## config.mk

```make
export PLATFORM = ihp-sg13g2
export DESIGN_NAME = uart_rx_fifo_flat
export DESIGN_NICKNAME = d
export VERILOG_FILES = /design/src/rtl/uart_rx_fifo_if.sv /design/src/rtl/uart_rx_fifo.sv /design/src/flat_wrapper.sv
export SDC_FILE = /design/constraint.sdc
export NUM_CORES = 1
export LEC_CHECK = 0
export ABC_AREA = 1
export BUFFER_PORTS_ARGS = -buffer_cell sg13g2_buf_4
export CELL_PAD_IN_SITES_DETAIL_PLACEMENT = 2
export CELL_PAD_IN_SITES_GLOBAL_PLACEMENT = 2
export CORE_MARGIN = 24
export CORE_UTILIZATION = 41
export CTS_CLUSTER_DIAMETER = 40
export DETAILED_ROUTE_END_ITERATION = 7
export GPL_TIMING_DRIVEN = 1
export PLACE_DENSITY = 0.89
export REMOVE_ABC_BUFFERS = 1
export SYNTH_ARGS = -nofsm -noshare
export SYNTH_HDL_FRONTEND = slang
export SYNTH_SLANG_ARGS = --single-unit
```

## constraint.sdc

```tcl
create_clock -name clk -period 1.3 [get_ports clk]
set_input_delay 0.26 -clock clk [delete_from_list [all_inputs] [get_ports clk]]
set_output_delay 0.26 -clock clk [all_outputs]
set_load 0.02 [all_outputs]
```

## src/rtl/uart_rx_fifo_if.sv

```systemverilog
// Receive-side buffer bus: receiver capture, consumer valid/ready read side and status flags.
// The slave modport is the buffer; the master modport is the receiver/consumer side.
interface uart_rx_fifo_if #(
  parameter int unsigned DATA_W = 8,
  parameter int unsigned ADDR_W = 4
);
  logic              rx_done;
  logic [DATA_W-1:0] rx_dat;
  logic [DATA_W-1:0] rd_data;
  logic              rd_valid;
  logic              rd_ready;
  logic [ADDR_W:0]   count;
  logic              full;
  logic              empty;
  logic              overflow;
  logic              clr_ovf;
  logic              almost_full;

  modport slave (
    input  rx_done, rx_dat, rd_ready, clr_ovf,
    output rd_data, rd_valid, count, full, empty, overflow, almost_full
  );

  modport master (
    output rx_done, rx_dat, rd_ready, clr_ovf,
    input  rd_data, rd_valid, count, full, empty, overflow, almost_full
  );
endinterface

```

## src/rtl/uart_rx_fifo.sv

```systemverilog
// UART receive byte FIFO: edge-captures rx_done, first-word-fall-through read, sticky overflow.
// Optional registered almost_full watermark enabled by defining RXF_WATERMARK_EN.
module uart_rx_fifo #(
  parameter int unsigned DATA_W    = 8,
  parameter int unsigned DEPTH     = 16,
  parameter int unsigned ADDR_W    = 4,
  parameter int unsigned AFULL_LVL = 12
) (
  input  logic            clk,
  input  logic            rst,
  uart_rx_fifo_if.slave   bus
);

  if (DEPTH != (2 ** ADDR_W) || DEPTH < 2 || AFULL_LVL > DEPTH) begin : g_param_check
    $error("uart_rx_fifo: bad DEPTH/ADDR_W/AFULL_LVL combination");
  end

  logic [DATA_W-1:0] mem_q [DEPTH];
  logic [ADDR_W-1:0] wptr_q, wptr_d;
  logic [ADDR_W-1:0] rptr_q, rptr_d;
  logic [ADDR_W:0]   count_q, count_d;
  logic              full_q, full_d;
  logic              empty_q, empty_d;
  logic              ovf_q, ovf_d;
  logic              done_q;
  logic              wr_req, rd_fire, wr_acc;
`ifdef RXF_WATERMARK_EN
  logic              afull_q, afull_d;
`endif

  always_comb begin
    wr_req  = bus.rx_done && !done_q;
    rd_fire = !empty_q && bus.rd_ready;
    // A full FIFO still takes the byte when the head leaves in the same cycle.
    wr_acc  = wr_req && (!full_q || rd_fire);

    wptr_d  = wr_acc  ? wptr_q + 1'b1 : wptr_q;
    rptr_d  = rd_fire ? rptr_q + 1'b1 : rptr_q;

    count_d = count_q;
    case ({wr_acc, rd_fire})
      2'b10:   count_d = count_q + 1'b1;
      2'b01:   count_d = count_q - 1'b1;
      default: count_d = count_q;
    endcase

    full_d  = (count_d == (ADDR_W+1)'(DEPTH));
    empty_d = (count_d == '0);

    ovf_d = ovf_q;
    if (bus.clr_ovf)         ovf_d = 1'b0;
    if (wr_req && !wr_acc)   ovf_d = 1'b1;

`ifdef RXF_WATERMARK_EN
    afull_d = (count_d >= (ADDR_W+1)'(AFULL_LVL));
`endif
  end

  always_ff @(posedge clk or posedge rst) begin
    if (rst) begin
      done_q  <= 1'b1;
      wptr_q  <= '0;
      rptr_q  <= '0;
      count_q <= '0;
      full_q  <= 1'b0;
      empty_q <= 1'b1;
      ovf_q   <= 1'b0;
`ifdef RXF_WATERMARK_EN
      afull_q <= 1'b0;
`endif
    end else begin
      done_q  <= bus.rx_done;
      wptr_q  <= wptr_d;
      rptr_q  <= rptr_d;
      count_q <= count_d;
      full_q  <= full_d;
      empty_q <= empty_d;
      ovf_q   <= ovf_d;
`ifdef RXF_WATERMARK_EN
      afull_q <= afull_d;
`endif
    end
  end

  always_ff @(posedge clk) begin
    if (wr_acc) mem_q[wptr_q] <= bus.rx_dat;
  end

  // Storage is not reset, so the head is masked to zero while nothing is queued.
  assign bus.rd_data  = empty_q ? '0 : mem_q[rptr_q];
  assign bus.rd_valid = !empty_q;
  assign bus.count    = count_q;
  assign bus.full     = full_q;
  assign bus.empty    = empty_q;
  assign bus.overflow = ovf_q;
`ifdef RXF_WATERMARK_EN
  assign bus.almost_full = afull_q;
`else
  assign bus.almost_full = 1'b0;
`endif

endmodule

```

## src/flat_wrapper.sv

```systemverilog
// flat-port wrapper written by rule: the top's interface ports become plain ports
module uart_rx_fifo_flat 
#(
  parameter int unsigned DATA_W    = 8,
  parameter int unsigned DEPTH     = 16,
  parameter int unsigned ADDR_W    = 4,
  parameter int unsigned AFULL_LVL = 12
)
  (clk, rst, bus_rx_done, bus_rx_dat, bus_rd_ready, bus_clr_ovf, bus_rd_data, bus_rd_valid, bus_count, bus_full, bus_empty, bus_overflow, bus_almost_full);
  uart_rx_fifo_if #(.DATA_W(DATA_W), .ADDR_W(ADDR_W)) bus_i ();
  input  logic clk;
  input  logic rst;
  input wire logic [$bits(bus_i.rx_done)-1:0] bus_rx_done;
  input wire logic [$bits(bus_i.rx_dat)-1:0] bus_rx_dat;
  input wire logic [$bits(bus_i.rd_ready)-1:0] bus_rd_ready;
  input wire logic [$bits(bus_i.clr_ovf)-1:0] bus_clr_ovf;
  output wire logic [$bits(bus_i.rd_data)-1:0] bus_rd_data;
  output wire logic [$bits(bus_i.rd_valid)-1:0] bus_rd_valid;
  output wire logic [$bits(bus_i.count)-1:0] bus_count;
  output wire logic [$bits(bus_i.full)-1:0] bus_full;
  output wire logic [$bits(bus_i.empty)-1:0] bus_empty;
  output wire logic [$bits(bus_i.overflow)-1:0] bus_overflow;
  output wire logic [$bits(bus_i.almost_full)-1:0] bus_almost_full;
  assign bus_i.rx_done = bus_rx_done;
  assign bus_i.rx_dat = bus_rx_dat;
  assign bus_i.rd_ready = bus_rd_ready;
  assign bus_i.clr_ovf = bus_clr_ovf;
  assign bus_rd_data = bus_i.rd_data;
  assign bus_rd_valid = bus_i.rd_valid;
  assign bus_count = bus_i.count;
  assign bus_full = bus_i.full;
  assign bus_empty = bus_i.empty;
  assign bus_overflow = bus_i.overflow;
  assign bus_almost_full = bus_i.almost_full;
  uart_rx_fifo #(.DATA_W(DATA_W), .DEPTH(DEPTH), .ADDR_W(ADDR_W), .AFULL_LVL(AFULL_LVL)) u_core (.clk(clk), .rst(rst), .bus(bus_i));
endmodule
```

==> flow_metrics.py, run 1 <==
metrics = {
    "outcome": {
        "status": "finished with violations",
        "violations": "fanout limit, setup timing",
    },
    "placed_design": {
        "place.gp.congestion": 0.519,
        "port-buffer-count": 29,
        "hpwl_microns": 22100,
    },
    "logic_synthesis": {
        "netlist_area_sq_um": 12700,
        "yosysUniqueCellTypes": 28,
        "ys_seq_area_share_pct": 55.9,
        "syn_area_per_cell_sq_um": 16.3,
        "synth_top_cell_by_area": "dfrbpq_1",
        "synth_top_area_share_pct": 55.9,
        "yosysMostFrequentCell": "nand2_1",
        "syn_inst": 780,
        "synth.area.top_cells": "dfrbpq_1, o21ai_1, nand2_1",
        "ys.flop_type": "dfrbpq_1",
        "synth_seq_cells": 145,
        "yosys_warnings": 1,
        "yosys-top-cells-count": "nand2_1, dfrbpq_1, o21ai_1",
    },
    "sta": {
        "min_period_ns": 1.77,
        "worst_slew_pin_slew_ns": 0.393,
        "final-setup-viol-count": 8,
        "rsz0062_at_grt": "true",
        "final-hold-violation-count": 0,
        "fin_skew_ns": 0.00970,
        "slew_headroom_pct": 84.3,
        "fin_ws_ns": -0.472,
        "slew_viol_final": 0,
        "fmax_ghz": 0.564,
        "drv_fanout": 1,
        "fin_tns_setup_ns": -3.19,
        "finalCritPeriodShare_pct": 136,
    },
    "setup_path": {
        "worstPathMaxFanout": 8,
        "required_ns": 1.04,
        "worst-setup-path-type": "flop to primary output",
        "cp_slowest_cell": "dfrbpq_2",
        "cp-end-kind": "primary output",
        "critPathMaxStageDelay_ns": 0.23,
        "critical_path.most_common_cell": "nand3_1",
        "crit_start": "u_core.rptr_q[0]",
        "path_cells": "buf_4, buf_4, nand2b_1, nand3_1, nand3_1, nand3_1, a21oi_2, buf_8",
        "reg2reg_from": "u_core.wptr_q[1]",
        "cp.arrival_ns": 1.51,
        "start_kind": "flop",
    },
    "route": {
        "antenna_left": 0,
        "vias": 6537,
        "dr.pass1.iters": 4,
        "drc": 0,
        "drtIter0Drc": 352,
        "wire_per_inst_microns": 33.6,
        "vias_per_cell": 6.05,
        "totalWireLength_microns": 36300,
    },
    "cells_and_area": {
        "final_util_pct": 56.3,
        "nets": 1080,
        "synthToLayoutAreaGrowth_pct": 32.5,
        "fillCellCount": 1797,
        "diodes": 0,
        "final_layout_size_suffix_gt1_share_pct": 20.7,
    },
    "power_and_ir_drop": {
        "power_switching_share_pct": 29.3,
        "p_leak_nw": 923,
        "p_seq_share_pct": 43.4,
        "clkPwrFrac_pct": 25.9,
        "max-vdd-ir-drop_v": 0.0178,
        "power_density_nw_per_um2": 1260,
        "switchingPower_mw": 6.19,
        "p_int_mw": 14.9,
        "combinationalPowerShare_pct": 30.8,
    },
    "die": {
        "num_rows": 45,
        "start_util_pct": 42.5,
        "io_pins": 31,
        "die_w_microns": 224,
        "core_area_sq_um": 29900,
        "die_h_microns": 224,
        "tapCellCount": 0,
        "die-area_sq_um": 50200,
    },
    "clock_tree": {
        "clkLatencyLatePin_ns": 0.38,
        "cts.htree.levels": 5,
        "root_buffer": "buf_8",
        "clk_pin_slew_worst_paths_ns": 0.03,
        "cts_buffers": 49,
        "cts_tree": "built",
        "clockBufferDepth": 3,
        "clkSinkCount": 145,
    },
    "min_path": {
        "hold_path.class": "input pin to flop",
        "min_from": "bus_clr_ovf",
    },
    "global_route": {
        "grt_use_total_pct": 9.44,
        "grt_max_degree": 17,
        "grt-ovfl-total": 0,
        "grt_pass1_vias": 7044,
        "grt_pass1_wl_microns": 54300,
        "antenna_found_initial": 0,
    },
    "flow_run": {
        "maxCapViolCount": 0,
    },
}
critical path, delay by kind of cell, from the launching register on:
| family | cells | cell delay, ns |
|---|---|---|
| simple gates | 4 | 0.42 |
| compound gates | 1 | 0.13 |
| buf+inv | 3 | 0.35 |
| flops | 1 | 0.23 |
flip-flops by register name (all words and copies together), names as in the netlist:
register,count
u_core.bus.empty,1
u_core.done_q,1
u_core.bus.full,1
u_core.wptr_q,4
u_core.rptr_q,4
u_core.mem_q,128
u_core.bus.overflow,1
u_core.bus.count,5
per-stage QoR:
step	worst slack [ns]	std cells	area [sq um]	hold slack, ns	total power, mW
after floorplan	-0.639	862	13100	0.266	11.9
after CTS	-0.439	1073	16700	0.0194	20.7
after global routing	-0.572	1080	16800	0.00497	22.0
after global placement	-0.108	1004	14700	0.274	14.1
after detailed placement	-0.148	1004	14700	0.280	14.5
final	-0.472	1080	16800	0.0377	21.1
power by group through the flow:
stage / clock network, mW / registers (mW) / logic, mW
floorplan: 0 / 9.00 / 2.92
global placement: 0 / 9.01 / 5.13
detailed placement: 0 / 9.08 / 5.39
CTS: 5.45 / 9.12 / 6.17
global route: 5.70 / 9.26 / 7.05
finish: 5.46 / 9.16 / 6.49
area by class of cell:
class / instances / area, sq um / share of cell area, %
clock buffers: 49 / 1500 / 8.94
clock inverters: 15 / 81.6 / 0.485
inverters: 38 / 236 / 1.40
multi-input cells: 550 / 4940 / 29.3
flip-flops and latches: 145 / 7110 / 42.3
tie cells: 129 / 936 / 5.57
repair buffers: 154 / 2020 / 12.0
per-layer routing:
layer   GRT usage, %  up-vias  part of all wire [%]  routed length (microns)
Metal5             0        -                  0.14                       49
Metal4         0.595        6                   3.3                     1210
Metal3          12.6      154                    37                    13600
Metal2          26.2     3215                    59                    21400
Metal1             -     3162                     -                        -
kinds of logic (layout without fill, tap and decap cells):
| kind of cell | count (synthesis) | after routing | share of synthesized area [%] |
|---|---|---|---|
| AO/OA/AOI/OAI | 176 | 176 | 12.8 |
| other | 2 | 129 | 0.114 |
| buffers and inverters | 83 | 256 | 5.77 |
| AND/OR/NAND/NOR | 364 | 364 | 24.2 |
| flip-flops | 145 | 145 | 55.9 |
| XOR/XNOR | 10 | 10 | 1.14 |
final timing paths:
path / end / slack [ns] / depth (start not counted)
setup / recovery: bus_rd_data[7] / -0.47 / 8
hold / removal: u_core.bus.overflow / 0.04 / 2
setup reg to reg: u_core.mem_q[15][5] / 0.01 / 7
hold reg to reg: u_core.mem_q[1][0] / 0.29 / 2
max in group asynchronous: u_core.wptr_q[3] / 0.83 / 3
min in group asynchronous: u_core.bus.empty / 0.13 / 2
layout by cell type (no fill, tap or decap), types with 2 or more instances in the layout:
cell / instances
nand3_1: 83
inv_1: 45
buf_4: 63
inv_4: 4
nand2b_1: 63
nor2_2: 6
xnor2_1: 10
inv_2: 4
dfrbpq_1: 142
buf_16: 16
o21ai_1: 132
nand2_1: 156
buf_2: 23
a21oi_1: 24
a21oi_2: 9
nand3b_1: 2
nand2_2: 34
buf_8: 57
dfrbpq_2: 3
a22oi_1: 11
buf_1: 43
tiehi: 128
nor2_1: 10
nor3_2: 4
repair_timing:
action / 4_1_cts / 5_1_grt
cloned: 0 / 0
pin swaps: 22 / 31
endpoints found under the setup margin: 20 / 64
setup buffers: 4 / 7
gates resized for setup: 51 / 23
hold buffers: 1 / 0
hold endpoints to repair: 1 / 0
(Power assumes the default switching activity.)
==> inputs of run 2 (changes only) <==
--- a/config.mk
+++ b/config.mk
@@ -15,6 +15,7 @@
 export DETAILED_ROUTE_END_ITERATION = 7
 export GPL_TIMING_DRIVEN = 1
 export PLACE_DENSITY = 0.89
+export RECOVER_POWER = 25
 export REMOVE_ABC_BUFFERS = 1
 export SYNTH_ARGS = -nofsm -noshare
 export SYNTH_HDL_FRONTEND = slang
==> run 2 against run 1 <==
Compared with the run above: the run still ends with fanout limit, setup timing unresolved; global-route usage did not move; clock power barely moved; count of clock-buffer cells in the layout did not move; sequential share of layout area rose by 0.24 points; critical path type unchanged.
==> flow_metrics.py, run 2 (same netlist as run 1, synthesis figures left out) <==
metrics = {
    "outcome": {
        "status": "finished with violations",
        "violations": "fanout limit, setup timing",
    },
    "clock_tree": {
        "cts_tree": "built",
        "clockBufferDepth": 3,
        "clkLatencyLatePin_ns": 0.38,
        "root_buffer": "buf_8",
        "clk_pin_slew_worst_paths_ns": 0.03,
        "cts_buffers": 49,
        "clkSinkCount": 145,
        "cts.htree.levels": 5,
    },
    "die": {
        "start_util_pct": 42.5,
        "die-area_sq_um": 50200,
        "core_area_sq_um": 29900,
        "tapCellCount": 0,
        "io_pins": 31,
        "die_h_microns": 224,
        "die_w_microns": 224,
        "num_rows": 45,
    },
    "placed_design": {
        "port-buffer-count": 29,
        "dp_slack_ns": -0.148,
        "placed_area_sq_um": 14700,
        "hpwl_microns": 22100,
        "placed_cells": 1004,
        "place.gp.congestion": 0.519,
    },
    "min_path": {
        "hold_path.class": "input pin to flop",
    },
    "global_route": {
        "grt-ovfl-total": 0,
        "grt_use_total_pct": 9.44,
        "grt_pass1_vias": 7044,
        "antenna_found_initial": 0,
        "grt_max_degree": 17,
        "grt_pass1_wl_microns": 54300,
    },
    "sta": {
        "hold_slack_ns": 0.0347,
        "finalCritPeriodShare_pct": 136,
        "final-hold-violation-count": 0,
        "slew_viol_final": 0,
        "final-setup-viol-count": 141,
        "min_period_ns": 1.77,
        "slew_headroom_pct": 85.3,
        "worst_slew_pin_slew_ns": 0.369,
        "rsz0062_at_grt": "true",
        "fin_tns_setup_ns": -14.23,
        "drv_fanout": 1,
        "fin_ws_ns": -0.472,
        "fin_skew_ns": 0.0117,
        "fmax_ghz": 0.564,
    },
    "setup_path": {
        "start_kind": "flop",
        "worst-setup-path-type": "flop to primary output",
        "reg2reg_from": "u_core.bus.empty",
        "cp.arrival_ns": 1.51,
        "r2r_setup_slack_ns": -0.24,
        "cp-end-kind": "primary output",
        "required_ns": 1.04,
        "crit_start": "u_core.rptr_q[0]",
        "reg2reg_depth": 10,
        "r2r-end": "u_core.bus.full",
        "crit_path_end": "bus_rd_data[7]",
        "worstPathMaxFanout": 8,
    },
    "cells_and_area": {
        "layout_common_cells": "nand2_1, dfrbpq_1, o21ai_1",
        "largest_reg_flops": 128,
        "nets": 1080,
        "final_layout_size_suffix_gt1_share_pct": 19.3,
        "final_util_pct": 56.0,
        "max_flop_register": "u_core.mem_q",
        "layout_commonest_cell": "nand2_1",
        "stdcell_count": 1080,
        "diodes": 0,
        "synthToLayoutAreaGrowth_pct": 31.7,
        "final_area_sq_um": 16700,
    },
    "route": {
        "totalWireLength_microns": 36300,
        "drc": 0,
        "vias_per_cell": 6.10,
        "drtIter0Drc": 372,
        "antenna_left": 0,
        "wire_per_inst_microns": 33.6,
        "dr.pass1.iters": 4,
        "vias": 6586,
    },
    "power_and_ir_drop": {
        "max-vdd-ir-drop_v": 0.0181,
        "power_density_nw_per_um2": 1260,
        "p_leak_nw": 925,
        "total_power_mw": 21.0,
    },
    "flow_run": {
        "maxCapViolCount": 0,
    },
}
run 2: changes by cell type in the layout (fill, tap and decap cells not counted), sizes merged:
cell         change
buf              -1
dlygate4sd2      +1
run 2: worst min path at each step:
stage                             start                  end  slack (ns)  cells after the start
floorplan            u_core.mem_q[0][0]   u_core.mem_q[0][0]        0.27                      2
global placement     u_core.mem_q[4][5]   u_core.mem_q[4][5]        0.27                      2
detailed placement  u_core.mem_q[13][7]  u_core.mem_q[13][7]        0.28                      2
CTS                         bus_clr_ovf  u_core.bus.overflow        0.02                      2
global route                bus_clr_ovf  u_core.bus.overflow       0.005                      2
finish                      bus_clr_ovf  u_core.bus.overflow        0.03                      2
run 2: timing repair:
action / CTS / global route
setup buffers: 4 / 7
resized for setup: 51 / 23
hold buffers: 1 / 0
endpoints found under the hold margin: 1 / 0
endpoints found under the setup margin: 20 / 64
pin swaps: 22 / 31
run 2: worst max-delay path, cell delays in order, from the launching register on:
cell	delay, ns
dfrbpq_2	0.23
buf_4	0.13
buf_4	0.11
nand2b_1	0.05
nand3_1	0.16
nand3_1	0.09
nand3_1	0.13
a21oi_2	0.12
buf_8	0.11
run 2: layout make-up:
| type | instances | area (sq um) |
|---|---|---|
| fillers | 1810 | 13200 |
| flip-flops and latches | 145 | 7110 |
| multi-input cells | 550 | 4920 |
| repair buffers | 154 | 1940 |
| clock buffers | 49 | 1500 |
| tie cells | 129 | 936 |
| inverters | 38 | 236 |
| clock inverters | 15 | 81.6 |
run 2: power breakdown:
| group | internal, mW | switching [mW] |
|---|---|---|
| sequential | 8.40 | 0.753 |
| combinational | 2.77 | 3.64 |
| clock | 3.69 | 1.79 |
| total | 14.9 | 6.19 |
run 2: per-layer routing:
| layer | GRT usage, % | wire length (microns) | vias to the layer above | share of wire, % |
|---|---|---|---|---|
| Metal1 | - | - | 3163 | - |
| Metal2 | 26.2 | 21200 | 3246 | 58 |
| Metal3 | 12.6 | 13600 | 173 | 37 |
| Metal4 | 0.595 | 1490 | 4 | 4.1 |
| Metal5 | 0 | 10 | - | 0.028 |
==> inputs of run 3 (changes only) <==
--- a/config.mk
+++ b/config.mk
@@ -6,13 +6,14 @@
 export NUM_CORES = 1
 export LEC_CHECK = 0
 export ABC_AREA = 1
-export BUFFER_PORTS_ARGS = -buffer_cell sg13g2_buf_4
+export ABC_CLOCK_PERIOD_IN_PS = 1300
 export CELL_PAD_IN_SITES_DETAIL_PLACEMENT = 2
 export CELL_PAD_IN_SITES_GLOBAL_PLACEMENT = 2
 export CORE_MARGIN = 24
-export CORE_UTILIZATION = 41
+export CORE_UTILIZATION = 42
 export CTS_CLUSTER_DIAMETER = 40
 export DETAILED_ROUTE_END_ITERATION = 7
+export DONT_BUFFER_PORTS = 1
 export GPL_TIMING_DRIVEN = 1
 export PLACE_DENSITY = 0.89
 export RECOVER_POWER = 25
==> run 3 against run 2 <==
Compared with the run above: the run still ends with fanout limit, setup timing unresolved; largest power group unchanged; combinational power up 3%; die area down 1.9%; sequential power up 2%; final area down 0.33%; critical path depth unchanged; sequential cell count unchanged; count of clock-buffer cells in the layout unchanged; utilization up 0.43 points; final cell count down 1.2%.
==> flow_metrics.py, run 3 (same netlist as run 1, synthesis figures left out) <==
metrics = {
    "route": {
        "vias": 6667,
        "dr.pass1.iters": 4,
        "totalWireLength_microns": 38100,
        "wire_per_inst_microns": 35.7,
        "drc": 0,
        "drtIter0Drc": 380,
        "antenna_left": 0,
        "vias_per_cell": 6.25,
    },
    "die": {
        "start_util_pct": 43.0,
        "io_pins": 31,
        "die_w_microns": 222,
        "tapCellCount": 0,
        "num_rows": 45,
        "die_h_microns": 222,
        "die-area_sq_um": 49200,
        "core_area_sq_um": 29600,
    },
    "placed_design": {
        "dp_slack_ns": -0.126,
        "place.gp.congestion": 0.508,
        "hpwl_microns": 21800,
        "port-buffer-count": 0,
    },
    "setup_path": {
        "r2r_setup_slack_ns": -0.30,
        "r2r-end": "u_core.bus.empty",
        "reg2reg_from": "u_core.bus.empty",
        "worst-setup-path-type": "flop to primary output",
        "cp.arrival_ns": 1.52,
        "cp-end-kind": "primary output",
        "required_ns": 1.04,
        "start_kind": "flop",
        "worstPathMaxFanout": 8,
        "reg2reg_depth": 10,
    },
    "cells_and_area": {
        "final_layout_size_suffix_gt1_share_pct": 19.0,
        "largest_reg_flops": 128,
        "layout_common_cells": "nand2_1, dfrbpq_1, o21ai_1",
        "synthToLayoutAreaGrowth_pct": 31.2,
        "max_flop_register": "u_core.mem_q",
        "nets": 1067,
        "fillCellCount": 1763,
        "diodes": 0,
        "layout_commonest_cell": "nand2_1",
    },
    "sta": {
        "final-hold-violation-count": 0,
        "min_period_ns": 1.78,
        "hold_slack_ns": 0.0562,
        "drv_fanout": 1,
        "slew_viol_final": 0,
        "fin_ws_ns": -0.479,
        "slew_headroom_pct": 84.6,
        "rsz0062_at_grt": "true",
        "finalCritPeriodShare_pct": 137,
        "worst_slew_pin_slew_ns": 0.387,
        "fmax_ghz": 0.562,
        "fin_skew_ns": 0.0100,
        "final-setup-viol-count": 142,
    },
    "clock_tree": {
        "clkSinkCount": 145,
        "cts_tree": "built",
        "clockBufferDepth": 3,
        "cts.htree.levels": 5,
        "root_buffer": "buf_8",
        "cts_buffers": 49,
        "clkLatencyLatePin_ns": 0.38,
        "clk_pin_slew_worst_paths_ns": 0.03,
    },
    "min_path": {
        "hold_path_end": "u_core.mem_q[2][2]",
        "holdPathStages": 2,
        "min_from": "bus_rx_dat[2]",
        "hold_path.class": "input pin to flop",
    },
    "global_route": {
        "grt_pass1_wl_microns": 52300,
        "grt_pass1_vias": 6839,
        "grt-ovfl-total": 0,
        "grt_use_total_pct": 9.45,
        "antenna_found_initial": 0,
        "grt_max_degree": 17,
    },
    "power_and_ir_drop": {
        "power_density_nw_per_um2": 1280,
        "max-vdd-ir-drop_v": 0.0527,
        "p_leak_nw": 910,
        "total_power_mw": 21.3,
    },
    "outcome": {
        "violations": "fanout limit, setup timing",
        "status": "finished with violations",
    },
    "flow_run": {
        "maxCapViolCount": 0,
    },
}
run 3: stage by stage:
step,utilization (%),setup TNS [ns],instance area [sq um],cells
after floorplan,-,-5.47,13100,862
after detailed placement,48.1,-1.60,14200,973
final,56.4,-26.93,16700,1067
after global routing,56.4,-39.07,16700,1067
after CTS,54.8,-3.27,16200,1045
after global placement,48.1,-0.422,14200,973
run 3: cell type report:
cell class | instances | area [sq um] | area share (%)
multi-input cells | 550 | 4970 | 29.8
clock buffers | 49 | 1500 | 9.02
tie cells | 129 | 936 | 5.62
inverters | 38 | 245 | 1.47
clock inverters | 15 | 81.6 | 0.490
flip-flops and latches | 145 | 7110 | 42.7
repair buffers | 141 | 1830 | 11.0
run 3: worst max-delay path, stage by stage, from the launching register on:
cell	delay, ns
dfrbpq_2	0.23
buf_4	0.13
buf_4	0.11
nand2b_1	0.06
nand3_1	0.17
nand3_1	0.11
nand3_1	0.10
a21oi_1	0.10
buf_2	0.12
run 3: timing repair:
item                       in CTS  in global routing
gates resized for setup        52                 56
hold buffers                    2                  0
setup buffers                   6                 23
hold endpoints to repair        2                  0
pin swaps                      19                 38
setup endpoints to repair      28                139
run 3: worst max path at each step:
stage / startpoint / endpoint / cells after the start
2_1_floorplan: u_core.rptr_q[1] / bus_rd_data[4] / 6
3_3_place_gp: u_core.rptr_q[1] / bus_rd_data[0] / 9
3_5_place_dp: u_core.rptr_q[1] / bus_rd_data[0] / 9
4_1_cts: u_core.rptr_q[0] / bus_rd_data[7] / 8
5_1_grt: u_core.rptr_q[0] / bus_rd_data[1] / 8
6_report: u_core.rptr_q[0] / bus_rd_data[1] / 8
run 3: metal layers:
metal   track usage (%)  wire length, microns  share of wire [%]
Metal2             26.4                 22600                 59
Metal5                0                    14              0.037
Metal3             12.8                 14000                 37
Metal4            0.171                  1450                3.8
run 3: where the power goes:
| part | total [mW] | internal, mW | switching, mW |
|---|---|---|---|
| logic | 6.61 | 2.87 | 3.73 |
| registers | 9.30 | 8.40 | 0.897 |
| clock network | 5.42 | 3.68 | 1.74 |
